**src/rtl/clk_period_mon.sv**
```systemverilog
// clk_period_mon: measures an asynchronous monitored clock's period in clk_i cycles and flags too-fast/too-slow clocks; define CLK_PERIOD_MON_DUTY_EN to also report high time
module clk_period_mon #(
    parameter int CNT_WIDTH   = 16,
    parameter int SYNC_STAGES = 2
) (
    input  logic                 clk_i,
    input  logic                 rst_i,
    input  logic                 en_i,
    input  logic                 clr_i,
    input  logic                 mon_clk_i,
    input  logic [CNT_WIDTH-1:0] min_period_i,
    input  logic [CNT_WIDTH-1:0] max_period_i,
    output logic [CNT_WIDTH-1:0] period_o,
    output logic [CNT_WIDTH-1:0] high_o,
    output logic                 valid_o,
    output logic                 too_fast_o,
    output logic                 too_slow_o
);
    typedef enum logic [1:0] {IDLE, ARM, MEAS} state_t;
    localparam logic [CNT_WIDTH-1:0] CNT_MAX = '1;
    localparam logic [CNT_WIDTH-1:0] CNT_ONE = CNT_WIDTH'(1);
    state_t                 r_state, w_state_next;
    logic [SYNC_STAGES-1:0] r_sync;
    logic                   r_prev;
    logic                   w_sync, w_rise;
    logic [CNT_WIDTH-1:0]   r_cnt, w_cnt_next, w_cnt_inc;
    logic [CNT_WIDTH-1:0]   r_period;
    logic                   r_valid, r_too_fast, r_too_slow;
    logic                   w_publish, w_fast_set, w_slow_set;

    assign w_sync    = r_sync[SYNC_STAGES-1];
    assign w_rise    = w_sync & ~r_prev;
    assign w_cnt_inc = (r_cnt == CNT_MAX) ? r_cnt : r_cnt + CNT_ONE;

    // bring the monitored clock into clk_i domain and keep last synced level for edge detection
    always_ff @(posedge clk_i) begin
        if (rst_i) begin
            r_sync <= '0;
            r_prev <= 1'b0;
        end else begin
            r_sync <= {r_sync[SYNC_STAGES-2:0], mon_clk_i};
            r_prev <= w_sync;
        end
    end

    // next state, counter update and flag set conditions; disable always wins
    always_comb begin
        w_state_next = r_state;
        w_cnt_next   = '0;
        w_publish    = 1'b0;
        w_fast_set   = 1'b0;
        w_slow_set   = 1'b0;
        if (!en_i) begin
            w_state_next = IDLE;
        end else begin
            case (r_state)
                IDLE: w_state_next = ARM;
                ARM: begin
                    w_state_next = w_rise ? MEAS : ARM;
                    w_cnt_next   = w_rise ? CNT_ONE : '0;
                end
                MEAS: begin
                    w_publish  = w_rise;
                    w_fast_set = w_rise & (r_cnt < min_period_i);
                    w_slow_set = ~w_rise & (w_cnt_inc > max_period_i);
                    w_cnt_next = w_rise ? CNT_ONE : w_cnt_inc;
                end
                default: w_state_next = IDLE;
            endcase
        end
    end

    // state, period counter, published period and sticky flags (set beats clear)
    always_ff @(posedge clk_i) begin
        if (rst_i) begin
            r_state    <= IDLE;
            r_cnt      <= '0;
            r_period   <= '0;
            r_valid    <= 1'b0;
            r_too_fast <= 1'b0;
            r_too_slow <= 1'b0;
        end else begin
            r_state    <= w_state_next;
            r_cnt      <= w_cnt_next;
            r_valid    <= w_publish;
            r_too_fast <= w_fast_set | (r_too_fast & ~clr_i);
            r_too_slow <= w_slow_set | (r_too_slow & ~clr_i);
            if (w_publish) r_period <= r_cnt;
        end
    end

`ifdef CLK_PERIOD_MON_DUTY_EN
    logic                 w_fall;
    logic [CNT_WIDTH-1:0] r_hcnt, r_hcap, r_high, w_hcnt_inc;

    assign w_fall     = ~w_sync & r_prev;
    assign w_hcnt_inc = (r_hcnt == CNT_MAX) ? r_hcnt : r_hcnt + CNT_ONE;

    // count synced-high cycles from each rise, capture on fall, publish alongside the period
    always_ff @(posedge clk_i) begin
        if (rst_i) begin
            r_hcnt <= '0;
            r_hcap <= '0;
            r_high <= '0;
        end else begin
            if (!en_i) r_hcnt <= '0;
            else if (r_state == MEAS) r_hcnt <= w_rise ? CNT_ONE : (w_sync ? w_hcnt_inc : r_hcnt);
            else r_hcnt <= (r_state == ARM && w_rise) ? CNT_ONE : '0;
            if (en_i && r_state == MEAS && w_fall) r_hcap <= r_hcnt;
            if (w_publish) r_high <= r_hcap;
        end
    end

    assign high_o = r_high;
`else
    assign high_o = '0;
`endif

    assign period_o   = r_period;
    assign valid_o    = r_valid;
    assign too_fast_o = r_too_fast;
    assign too_slow_o = r_too_slow;
endmodule

```
**config.mk**
```make
export PLATFORM = asap7
export DESIGN_NAME = clk_period_mon
export DESIGN_NICKNAME = d
export VERILOG_FILES = /design/src/rtl/clk_period_mon.sv
export SDC_FILE = /design/constraint.sdc
export NUM_CORES = 1
export LEC_CHECK = 0
export BUFFER_PORTS_ARGS = -buffer_cell BUFx2_ASAP7_75t_R
export CORE_ASPECT_RATIO = 1.4
export CORE_MARGIN = 1
export CORE_UTILIZATION = 50
export CORNER = BC
export CTS_CLUSTER_SIZE = 8
export DETAILED_ROUTE_END_ITERATION = 7
export PLACE_DENSITY = 0.79
export SLEW_MARGIN = 0
export SYNTH_ARGS = -nofsm -noshare
export SYNTH_HDL_FRONTEND = slang
export SYNTH_SLANG_ARGS = --single-unit
```
**constraint.sdc**
```tcl
# times in ps, capacitances in fF
create_clock -name clk_i -period 340 [get_ports clk_i]
set_input_delay 34 -clock clk_i [delete_from_list [all_inputs] [get_ports clk_i]]
set_output_delay 34 -clock clk_i [all_outputs]
set_load 2 [all_outputs]
```
==> Word level (Yosys, flattened, before mapping) <==
Index checks and enable logic that the tools add are counted.
W data, S select, Z words.
{ "op_classes": {"muxes": 12, "bitwise": 11, "eq_ne": 3, "n_lt_le_gt_ge": 2, "n_reduce_logical": 2, "addsub": 1} }
{ "ops": {"columns": ["operator", "n"], "rows": [
  ["$mux W16", 2],
  ["$pmux W16 S2", 1],
  ["$add A16 B1 Y16 const B", 1],
  ["$eq A16 B16 Y1 const B", 1],
  ["$gt A16 B16 Y1", 1],
  ["$lt A16 B16 Y1", 1],
  ["$mux W1", 7],
  ["$pmux W2 S3", 1],
  ["$and A1 B1 Y1", 5],
  ["$not A1 Y1", 4],
  ["$eq A2 B1 Y1 const B", 1],
  ["$eq A2 B2 Y1 const B", 1],
  ["$logic_not A2 Y1", 1],
  ["$mux W2", 1],
  ["$or A1 B1 Y1", 2],
  ["$reduce_or A2 Y1", 1]
]} }
{ "totals": {"register_bits": 40, "inputBits": 37, "output_inout_bits": 35} }

==> Depth between registers and ports, before layout <==
Gate-level depths: netlist of the first run.
{ "depth": {"word_depth": 7, "depth_mapped": 11, "ltp_nobuf": 8} }

==> Worst setup path before layout of the first run <==
Ideal clock, no wire load.
{ "synth_path": {"path_kind": "flip-flop to flip-flop", "startpoint": "register r_cnt[3]", "endpoint": "register r_too_slow (netlist: too_slow_o)", "path_slack_ps": 64.8, "required_time_ps": 324.7, "period_less_slack_ps": 275.2, "arrival_time_ps": 260.0, "path_stages_with_launch": 11, "path_buffers": 2, "cell_sequence": "DFFHQNx1 OR5x1 BUFx6f BUFx12f NOR2x1 AO32x1 XNOR2x2 AOI211x1 AND4x1 AO221x1 AO32x2"} }
{ "synth_via": {"elab_chain_len": 7} }
{ "synth_rtl": {"columns": ["item", "line_no", "source"], "rows": [
  ["start: declaration", "26", "logic [CNT_WIDTH-1:0] r_cnt, w_cnt_next, w_cnt_inc;"],
  ["start signal: assignment", "84", "r_cnt <= w_cnt_next;"],
  ["$add A16 B1 Y16 or $eq A16 B16 Y1 (tied branches)", "33", "assign w_cnt_inc = (r_cnt == CNT_MAX) ? r_cnt : r_cnt + CNT_ONE;"],
  ["$mux W16 (*)", "33", null],
  ["$gt A16 B16 Y1 (*)", "65", "w_slow_set = ~w_rise & (w_cnt_inc > max_period_i);"],
  ["$and A1 B1 Y1 (*)", "65", null],
  ["$mux W1 (*)", "56", "case (r_state)"],
  ["$mux W1 (*)", "53", "if (!en_i) begin"],
  ["$or A1 B1 Y1 (*)", "87", "r_too_slow <= w_slow_set | (r_too_slow & ~clr_i);"],
  ["end signal: assignment", "87", null],
  ["end: declaration", "28", "logic r_valid, r_too_fast, r_too_slow;"]
]} }
Mark *: on every way between the ends. The rest lies on a longest branch, timed or not.
A chain may end at the register's enable or synchronous reset.

==> Worst setup path in the final report of the first run <==
Ends and elaborated chain as after synthesis.

==> metrics.csv, run 1 <==
stage,metric,value,unit
layout,num_antenna_cells,0,
worst_setup_path,start_kind,register,
global_routing,grt_max_degree,28,
clock_network,cts_max_level,2,
run_status,status,completed,
sta,hold_violations,0,
die,die_area,117,sq um
die,rows,38,
clock_network,cts_tree,done,
clock_network,clk_latency,40,ps
route,via_per_inst,6.33,
logic_synthesis,netlist_instances,315,
power,ir_worst_vdd,3.63,mV
route,wl,718,um
power,p_leak,29.4,nW
logic_synthesis,synth.avg_cell_area,0.123,sq um
route,drt_iter0_drc,55,
placed_design,preCtsSetupSlack,36.2,ps
sta,fin_ws,34.9,ps
sta,min_period,305,ps
clock_network,clockBufferDepth,2,
clock_network,path_clk_slew,28,ps
logic_synthesis,ys_seq_area_frac,0.302,
logic_synthesis,synth_xor_area_frac,0.0755,
worst_setup_path,critPathArrivalTime,337,ps
layout,fillers,428,
worst_setup_path,cp.required,372,ps
sta,clock_skew,2.86,ps
route,routedWlPerCell,1.61,um
clock_network,cts_sinks,40,
global_routing,overflow,0,
route,final_antenna_net_count,0,
placed_design,port_buffers,55,
logic_synthesis,syn_area,38.6,sq um
sta,finalCritPeriodShare,0.897,
die,ios,72,
die,die_y,12.4,um
clock_network,cts_resized,0,
layout,multiInputGateArea,22.6,sq um
global_routing,grt_pass1_wl,1140,um
route,dr.pass1.iters,3,
route,vias,2821,
logic_synthesis,synth_compound_area_frac,0.223,
power,power.total,345,uW
layout,layout-drive-gt1-share,0.438,
layout,seq_area,11.7,sq um
sta,worst_pin_slew,103,ps
sta,slew-limit-headroom,0.679,
sta,finalSetupTns,0,ps
placed_design,place_congestion,0.544,
worst_setup_path,crit_path_end_kind,register,
clock_network,cts_buffers,5,
logic_synthesis,synth_comb_area_leader,simple AND/OR/NAND/NOR gates,
logic_synthesis,synth-adder-area-share,0.0340,
die,start_util,0.509,
logic_synthesis,ys_ff_latch,40,
logic_synthesis,synth_cell_types,39,
global_routing,first_global_vias,2748,
logic_synthesis,synthSimpleGateAreaFrac,0.251,
power,p_per_area,7740,nW/um^2
layout,area_growth,15.4,%
job,maxCapViolCount,0,
logic_synthesis,yosysWarnings,1,
sta,rsz0062_at_grt,false,
clock_network,root_buffer,BUFx2,
die,coreArea,75.9,sq um
worst_setup_path,reg2reg_depth,9,
min_path,hold_path_class,primary input to register,
sta,setup_violations,0,
global_routing,gr-usage-all-layers,0.0759,
placed_design,hpwlAfterDp,586,um
layout,num-nets-final,406,
min_path,hold_depth,3,
sta,max_freq,3280,MHz
worst_setup_path,critPathMaxFanout,10,
worst_setup_path,critPathKind,register to register,
sta,final-max-slew-violation-count,0,
route,drc_errors,0,
die,fp.dieW,9.43,um
[cell type report]
class	instances	area share
Clock buffer	8	0.0222
Inverter	37	0.0363
Multi-Input combinational cell	205	0.506
Sequential cell	40	0.262
Tap cell	76	0.0497
Tie cell	16	0.0157
Timing Repair Buffer	64	0.108
[synthesized netlist by cell type, drive strengths merged]
cell type	number	area, sq um
DFFHQN	40	11.7
INV	37	1.62
BUF	32	2.76
NOR2	23	2.01
OA211	20	2.33
NAND2	18	1.57
AND2	17	1.55
AO21	17	1.49
XNOR2	14	2.27
OR2	12	1.05
MAJ	10	1.31
OR3	10	0.875
OA21	9	0.919
AND3	7	0.612
OR4	6	0.612
AO32	5	0.598
AO22	4	0.525
AOI21	4	0.467
OR5	4	0.467
XOR2	4	0.642
OA31	3	0.656
OAI22	3	0.437
AND4	2	0.204
AO221	2	0.292
AOI211	2	0.350
NAND3	2	0.321
NOR3	2	0.321
OAI21	2	0.233
AND5	1	0.117
OA222	1	0.175
OA22	1	0.146
TIELO	1	0.0437
[placed cells by master (no fill, tap or decap), types with 6 or more instances in the layout]
cell	instances
AND2x2	16
AND3x1	7
AO21x1	17
BUFx2	63
BUFx3	6
DFFHQNx1	40
INVx1	37
MAJx2	10
NAND2x1	18
NOR2x1	23
OA211x2	20
OA21x2	9
OR2x2	12
OR3x1	10
OR4x1	6
TIELOx1	16
XNOR2x2	12
[cell families (layout without fill, tap and decap cells)]
kind of cell,count (synthesis),after routing
DFF,40,40
adders and majority gates,10,10
other,1,16
xor gates and xnor gates,18,18
buffers and inverters,69,109
AOI/OAI and AO/OA,73,73
and+or+nand+nor,104,104
[routing by layer]
metal | GRT usage | up-vias | wire [um]
M7 | 0 | - | 0
M6 | 0 | 0 | 0
M5 | 0.0293 | 0 | 32
M4 | 0.0289 | 41 | 75
M3 | 0.163 | 161 | 361
M2 | 0.148 | 1472 | 249
M1 | - | 1147 | -
[critical path: stages, from the launching register on]
cell and delay [ps]:
DFFHQNx1 53, OR5x1 56, BUFx6f 25, OR2x2 20, OR3x1 26, XOR2x2 28, XNOR2x2 22, AND4x1 24
AO221x1 20, AO32x2 20
[sequential cells by signal (all words and copies together) (netlist names)]
| signal | cells |
|---|---|
| period_o | 16 |
| r_cnt | 16 |
| r_state | 2 |
| r_sync | 2 |
| r_prev | 1 |
| too_fast_o | 1 |
| too_slow_o | 1 |
| valid_o | 1 |
[repair_timing]
action / 4_1_cts / 5_1_grt
setup buffers: 0 / 0
hold endpoints to repair: 0 / 3
hold buffers: 0 / 2
[report_power, final]
| group | internal (mW) | total, mW | switching (mW) | leakage, nW |
|---|---|---|---|---|
| clock network | 0.0698 | 0.132 | 0.0621 | 0.805 |
| logic | 0.0183 | 0.0359 | 0.0176 | 22.0 |
| registers | 0.177 | 0.177 | 0.000537 | 6.59 |
[final timing paths]
| kind | startpoint | to | slack (ps) |
|---|---|---|---|
| max reg2reg | r_cnt[3]$_SDFF_PP0_ | too_slow_o$_SDFF_PP0_ | 35 |
| max | r_cnt[3]$_SDFF_PP0_ | too_slow_o$_SDFF_PP0_ | 35 |
| min reg2reg | r_sync[0]$_SDFF_PP0_ | r_sync[1]$_SDFF_PP0_ | 34 |
| min | rst_i | r_sync[1]$_SDFF_PP0_ | 12 |
[metrics by stage]
step | cells | cell area [sq um] | utilization | hold slack [ps]
after global placement | 436 | 43.4 | 0.572 | 33.4
final | 446 | 44.6 | 0.587 | 12.3
after global routing | 446 | 44.6 | 0.587 | 11.0
after floorplan | 330 | 39.3 | - | 29.2
after detailed placement | 436 | 43.4 | 0.572 | 33.3
after CTS | 444 | 44.4 | 0.585 | 0.530
Note: power is estimated with default switching activity, not from simulation.
==> run 2, diff against run 1 <==
Settings changed: CORE_ASPECT_RATIO 1.4 to 1.2, REMOVE_ABC_BUFFERS set to 1.
==> metrics.csv, run 2 (synthesis gave the netlist of run 1 again) <==
stage,metric,value,unit
run_status,status,completed,
global_routing,gr-usage-all-layers,0.0772,
worst_setup_path,r2r_slack,35,ps
layout,multiInputGateArea,22.6,sq um
sta,worst_pin_slew,102,ps
worst_setup_path,start_kind,register,
sta,max_freq,3280,MHz
worst_setup_path,cp.required,373,ps
worst_setup_path,critPathMaxFanout,12,
sta,finalCritPeriodShare,0.896,
sta,slew-limit-headroom,0.683,
worst_setup_path,critPathArrivalTime,337,ps
worst_setup_path,critPathKind,register to register,
sta,setup_violations,0,
route,final_antenna_net_count,0,
route,drt_iter0_drc,39,
global_routing,grt_max_degree,22,
worst_setup_path,cpPeakStageDelay,53,ps
worst_setup_path,crit_path_end_kind,register,
clock_network,cts_sinks,40,
clock_network,cts_setup_buffers,0,
die,fp.dieW,10.0,um
layout,seq_area,11.7,sq um
die,ios,72,
die,coreArea,75.5,sq um
clock_network,clk_latency,40,ps
layout,mostFrequentLayoutCell,BUFx2,
die,start_util,0.512,
min_path,hold_path_class,primary input to register,
power,p_leak,29.2,nW
route,dr.pass1.iters,3,
sta,min_period,305,ps
worst_setup_path,cp_slowest_cell,DFFHQNx1,
sta,clock_skew,3.81,ps
layout,area_growth,14.4,%
worst_setup_path,crit_chain,"OR5x1, BUFx3, OR5x1, XNOR2x2, AO21x1, AOI211x1, AND4x1, AO221x1, AO32x2",
route,drc_errors,0,
global_routing,grt_pass1_wl,1190,um
clock_network,cts_tree,done,
clock_network,holdBufCountCts,1,
layout,fillers,426,
clock_network,clockBufferDepth,2,
layout,layout_common_cells,"62 x BUFx2, 40 x DFFHQNx1, 37 x INVx1",
clock_network,cts_resized,0,
layout,num_antenna_cells,0,
route,vias,2828,
sta,rsz0062_at_grt,false,
clock_network,cts_max_level,2,
clock_network,cts_buffers,5,
worst_setup_path,worst_path_most_repeated_cell,OR5x1,
layout,num-nets-final,408,
die,die_area,117,sq um
clock_network,root_buffer,BUFx2,
sta,final-max-slew-violation-count,0,
global_routing,overflow,0,
sta,hold_violations,0,
power,power.total,311,uW
job,maxCapViolCount,0,
sta,finalSetupTns,0,ps
placed_design,place_congestion,0.520,
placed_design,port_buffers,55,
placed_design,hpwlAfterDp,585,um
layout,layout-drive-gt1-share,0.441,
die,die_y,11.6,um
global_routing,first_global_vias,2734,
route,routedWlPerCell,1.65,um
clock_network,path_clk_slew,29,ps
power,p_per_area,7040,nW/um^2
power,ir_worst_vdd,1.99,mV
route,wl,729,um
route,via_per_inst,6.40,
die,rows,35,
## run 2: through the flow
step	setup WS, ps	hold slack, ps	utilization	area, sq um	instances
floorplan	8.83	29.2	-	36.5	298
global placement	39.9	33.6	0.574	43.4	432
detailed placement	37.8	34.6	0.574	43.4	432
CTS	37.3	2.42	0.584	44.1	441
global route	24.7	10.1	0.585	44.2	442
finish	35.3	10.7	0.585	44.2	442
## run 2: where the power goes
group / switching, mW / internal, mW / total, mW
Clock: 0.0621 / 0.0357 / 0.0978
Combinational: 0.0176 / 0.0183 / 0.0359
Sequential: 0.000523 / 0.177 / 0.177
Total: 0.0802 / 0.231 / 0.311
## run 2: final timing paths
| check | startpoint | end | depth (start not counted) |
|---|---|---|---|
| setup reg to reg | r_cnt[3]$_SDFF_PP0_ | too_slow_o$_SDFF_PP0_ | 9 |
| hold reg to reg | r_sync[0]$_SDFF_PP0_ | r_sync[1]$_SDFF_PP0_ | 1 |
| setup / recovery | r_cnt[3]$_SDFF_PP0_ | too_slow_o$_SDFF_PP0_ | 9 |
| hold / removal | rst_i | r_sync[1]$_SDFF_PP0_ | 3 |
## run 2: metal layers
metal / up-vias / routed length (um) / global-route usage
M3: 154 / 368 / 0.166
M6: 0 / 0 / 0
M2: 1477 / 254 / 0.151
M7: - / 0 / 0
M5: 0 / 40 / 0.0290
M1: 1153 / - / -
M4: 44 / 66 / 0.0285
## run 2: layout make-up
type,count,area share
Clock buffer,7,0.0135
Clock inverter,1,0.00165
Inverter,37,0.0366
Tap cell,70,0.0462
Timing Repair Buffer,66,0.112
Sequential cell,40,0.264
Tie cell,16,0.0158
Multi-Input combinational cell,205,0.510
## run 2: worst max-delay path, delay by kind of cell (launching register included)
family / cells / cell delay (ps)
buf+inv: 1 / 29
compound gates: 4 / 72
xor+xnor: 1 / 26
flops: 1 / 53
simple gates: 3 / 114
==> run 3, diff against run 2 <==
Settings changed: ABC_AREA set to 1, PLACE_DENSITY 0.79 to 0.74.
==> metrics.csv, run 3 <==
stage,metric,value,unit
die,die_area,139,sq um
power,ir_worst_vdd,2.98,mV
layout,fin_cells,555,
global_routing,gr-usage-all-layers,0.0766,
route,dr.pass1.iters,3,
clock_network,cts_setup_buffers,0,
die,fp.dieW,10.9,um
worst_setup_path,cp_slowest_cell,DFFHQNx1,
clock_network,cts_tree,done,
sta,finalCritPeriodShare,0.894,
logic_synthesis,synth.most_common_cell,INVx1,
route,routedWlPerCell,1.52,um
layout,mostFrequentLayoutCell,INVx1,
layout,area_growth,11.8,%
run_status,status,completed,
sta,final-max-slew-violation-count,0,
placed_design,port_buffers,55,
sta,hold_violations,0,
placed_design,preCtsSetupSlack,39.2,ps
layout,fillers,554,
die,ios,72,
logic_synthesis,synth_compound_area_frac,0.253,
logic_synthesis,ys.flop_type,DFFHQNx1,
logic_synthesis,synthTopCellsByCount,"73 x INVx1, 56 x NOR2x1, 46 x NAND2x1, 40 x DFFHQNx1, 37 x AOI21x1",
clock_network,cts_max_level,2,
worst_setup_path,cpPeakStageDelay,62,ps
placed_design,hpwlAfterDp,732,um
logic_synthesis,synth_area_leaders,"DFFHQNx1 24%, NOR2x1 10%, AOI21x1 9.0%, NAND2x1 8.4%, INVx1 6.7%",
sta,max_freq,3290,MHz
route,drt_iter0_drc,53,
die,die_y,12.7,um
power,p_leak,33.7,nW
clock_network,clk_latency,41,ps
worst_setup_path,critPathKind,register to register,
logic_synthesis,syn_area,47.7,sq um
layout,num_antenna_cells,0,
logic_synthesis,ys_ff_latch,40,
logic_synthesis,yosys.area.top_type,DFFHQNx1,
logic_synthesis,synth_cell_types,33,
layout,layout_common_cells,"73 x INVx1, 61 x BUFx2, 56 x NOR2x1",
power,p_per_area,6870,nW/um^2
clock_network,cts_sinks,40,
global_routing,overflow,0,
sta,fin_hold_ws,7.42,ps
clock_network,clockBufferDepth,2,
power,power.total,366,uW
die,coreArea,93.3,sq um
sta,finalSetupTns,0,ps
global_routing,grt_pass1_wl,1400,um
placed_design,placed_cell_area,52.1,sq um
logic_synthesis,async_flop_share,0,
logic_synthesis,synth_comb_area_leader,simple AND/OR/NAND/NOR gates,
job,maxCapViolCount,0,
logic_synthesis,synth_top_area_frac,0.244,
placed_design,dp.cells,546,
layout,num-nets-final,513,
sta,fin_ws,36.1,ps
worst_setup_path,crit_path_end_kind,register,
die,rows,39,
sta,setup_violations,0,
global_routing,first_global_vias,3184,
logic_synthesis,synth-adder-area-share,0.0165,
sta,clock_skew,3.99,ps
sta,worst_pin_slew,97.1,ps
logic_synthesis,synth.avg_cell_area,0.112,sq um
clock_network,cts_buffers,5,
layout,fin_util,0.572,
route,drc_errors,0,
worst_setup_path,critPathArrivalTime,335,ps
worst_setup_path,path_delay_family,simple AND/OR/NAND/NOR gates,
worst_setup_path,start_kind,register,
worst_setup_path,critPathBufInv,2,
logic_synthesis,yosysWarnings,1,
layout,stdcell_area,53.3,sq um
logic_synthesis,synth_xor_area_frac,0.0437,
placed_design,place_congestion,0.545,
worst_setup_path,critPathMaxFanout,13,
clock_network,path_clk_slew,29,ps
clock_network,root_buffer,BUFx2,
logic_synthesis,netlist_instances,427,
route,via_per_inst,6.01,
worst_setup_path,cp.required,371,ps
logic_synthesis,synthSimpleGateAreaFrac,0.316,
route,vias,3336,
min_path,hold_path_class,primary input to register,
global_routing,grt_max_degree,20,
sta,rsz0062_at_grt,false,
sta,slew-limit-headroom,0.696,
route,final_antenna_net_count,0,
worst_setup_path,worst_path_most_repeated_cell,AOI21x1,
worst_setup_path,crit_chain,"NOR2x2, NAND2x2, NOR2x2, NAND2x1, INVx1, NAND2x1, AOI21x1, INVx1, AOI21x1, NAND2x1, NOR2x1, AOI21x1, OAI21x1, AOI21x1",
die,start_util,0.512,
route,wl,841,um
logic_synthesis,ys_seq_area_frac,0.244,
layout,layout-drive-gt1-share,0.319,
sta,min_period,304,ps
run 3: cell count changes after synthesis, moves of 10 or more:
cell     before  now
OA211x2      20    3
INVx1        37   73
OAI21x1       2   24
NAND3x1       2   12
NAND2x1      18   46
OA21x2        9   30
NOR2x1       23   56
AOI21x1       4   37
OR3x1        10    0
run 3: routing by layer:
layer  GRT usage  vias up  routed length (um)
M1             -     1403                   -
M2         0.164     1734                 331
M3         0.153      155                 397
M4        0.0243       44                  67
M5        0.0334        0                  44
M6             0        0                   0
M7             0        -                   0
run 3: repair_timing:
action,4_1_cts,5_1_grt
hold buffers,0,1
gates resized for setup,0,0
hold endpoints to repair,0,1
run 3: logic make-up after synthesis:
family,count (synthesis)
AO/OA/AOI/OAI,108
XOR/XNOR,13
adder cells (fa/ha/maj),6
buffers and inverters,106
flip-flops,40
other,1
AND/OR/NAND/NOR,153
run 3: cell type report:
| class | instances | area (sq um) | area share |
|---|---|---|---|
| tie cells | 16 | 0.700 | 0.0131 |
| well taps | 78 | 2.27 | 0.0427 |
| clock inverters | 1 | 0.0729 | 0.00137 |
| flip-flops and latches | 40 | 11.7 | 0.219 |
| multi-input cells | 280 | 30.0 | 0.563 |
| inverters | 76 | 3.37 | 0.0632 |
| repair buffers | 57 | 4.17 | 0.0782 |
| clock buffers | 7 | 1.04 | 0.0194 |
run 3: worst paths after layout:
kind	start	endpoint	slack, ps	cells after the start
max reg2reg	r_cnt[0]$_SDFF_PP0_	too_slow_o$_SDFF_PP0_	36	14
min	rst_i	r_sync[1]$_SDFF_PP0_	7	2
min reg2reg	r_sync[0]$_SDFF_PP0_	r_sync[1]$_SDFF_PP0_	35	1
max	r_cnt[0]$_SDFF_PP0_	too_slow_o$_SDFF_PP0_	36	14
run 3: where the power goes:
part,internal (mW),switching [mW],total (mW)
clock,0.0806,0.0637,0.144
combinational,0.0195,0.0248,0.0444
sequential,0.177,0.000624,0.177
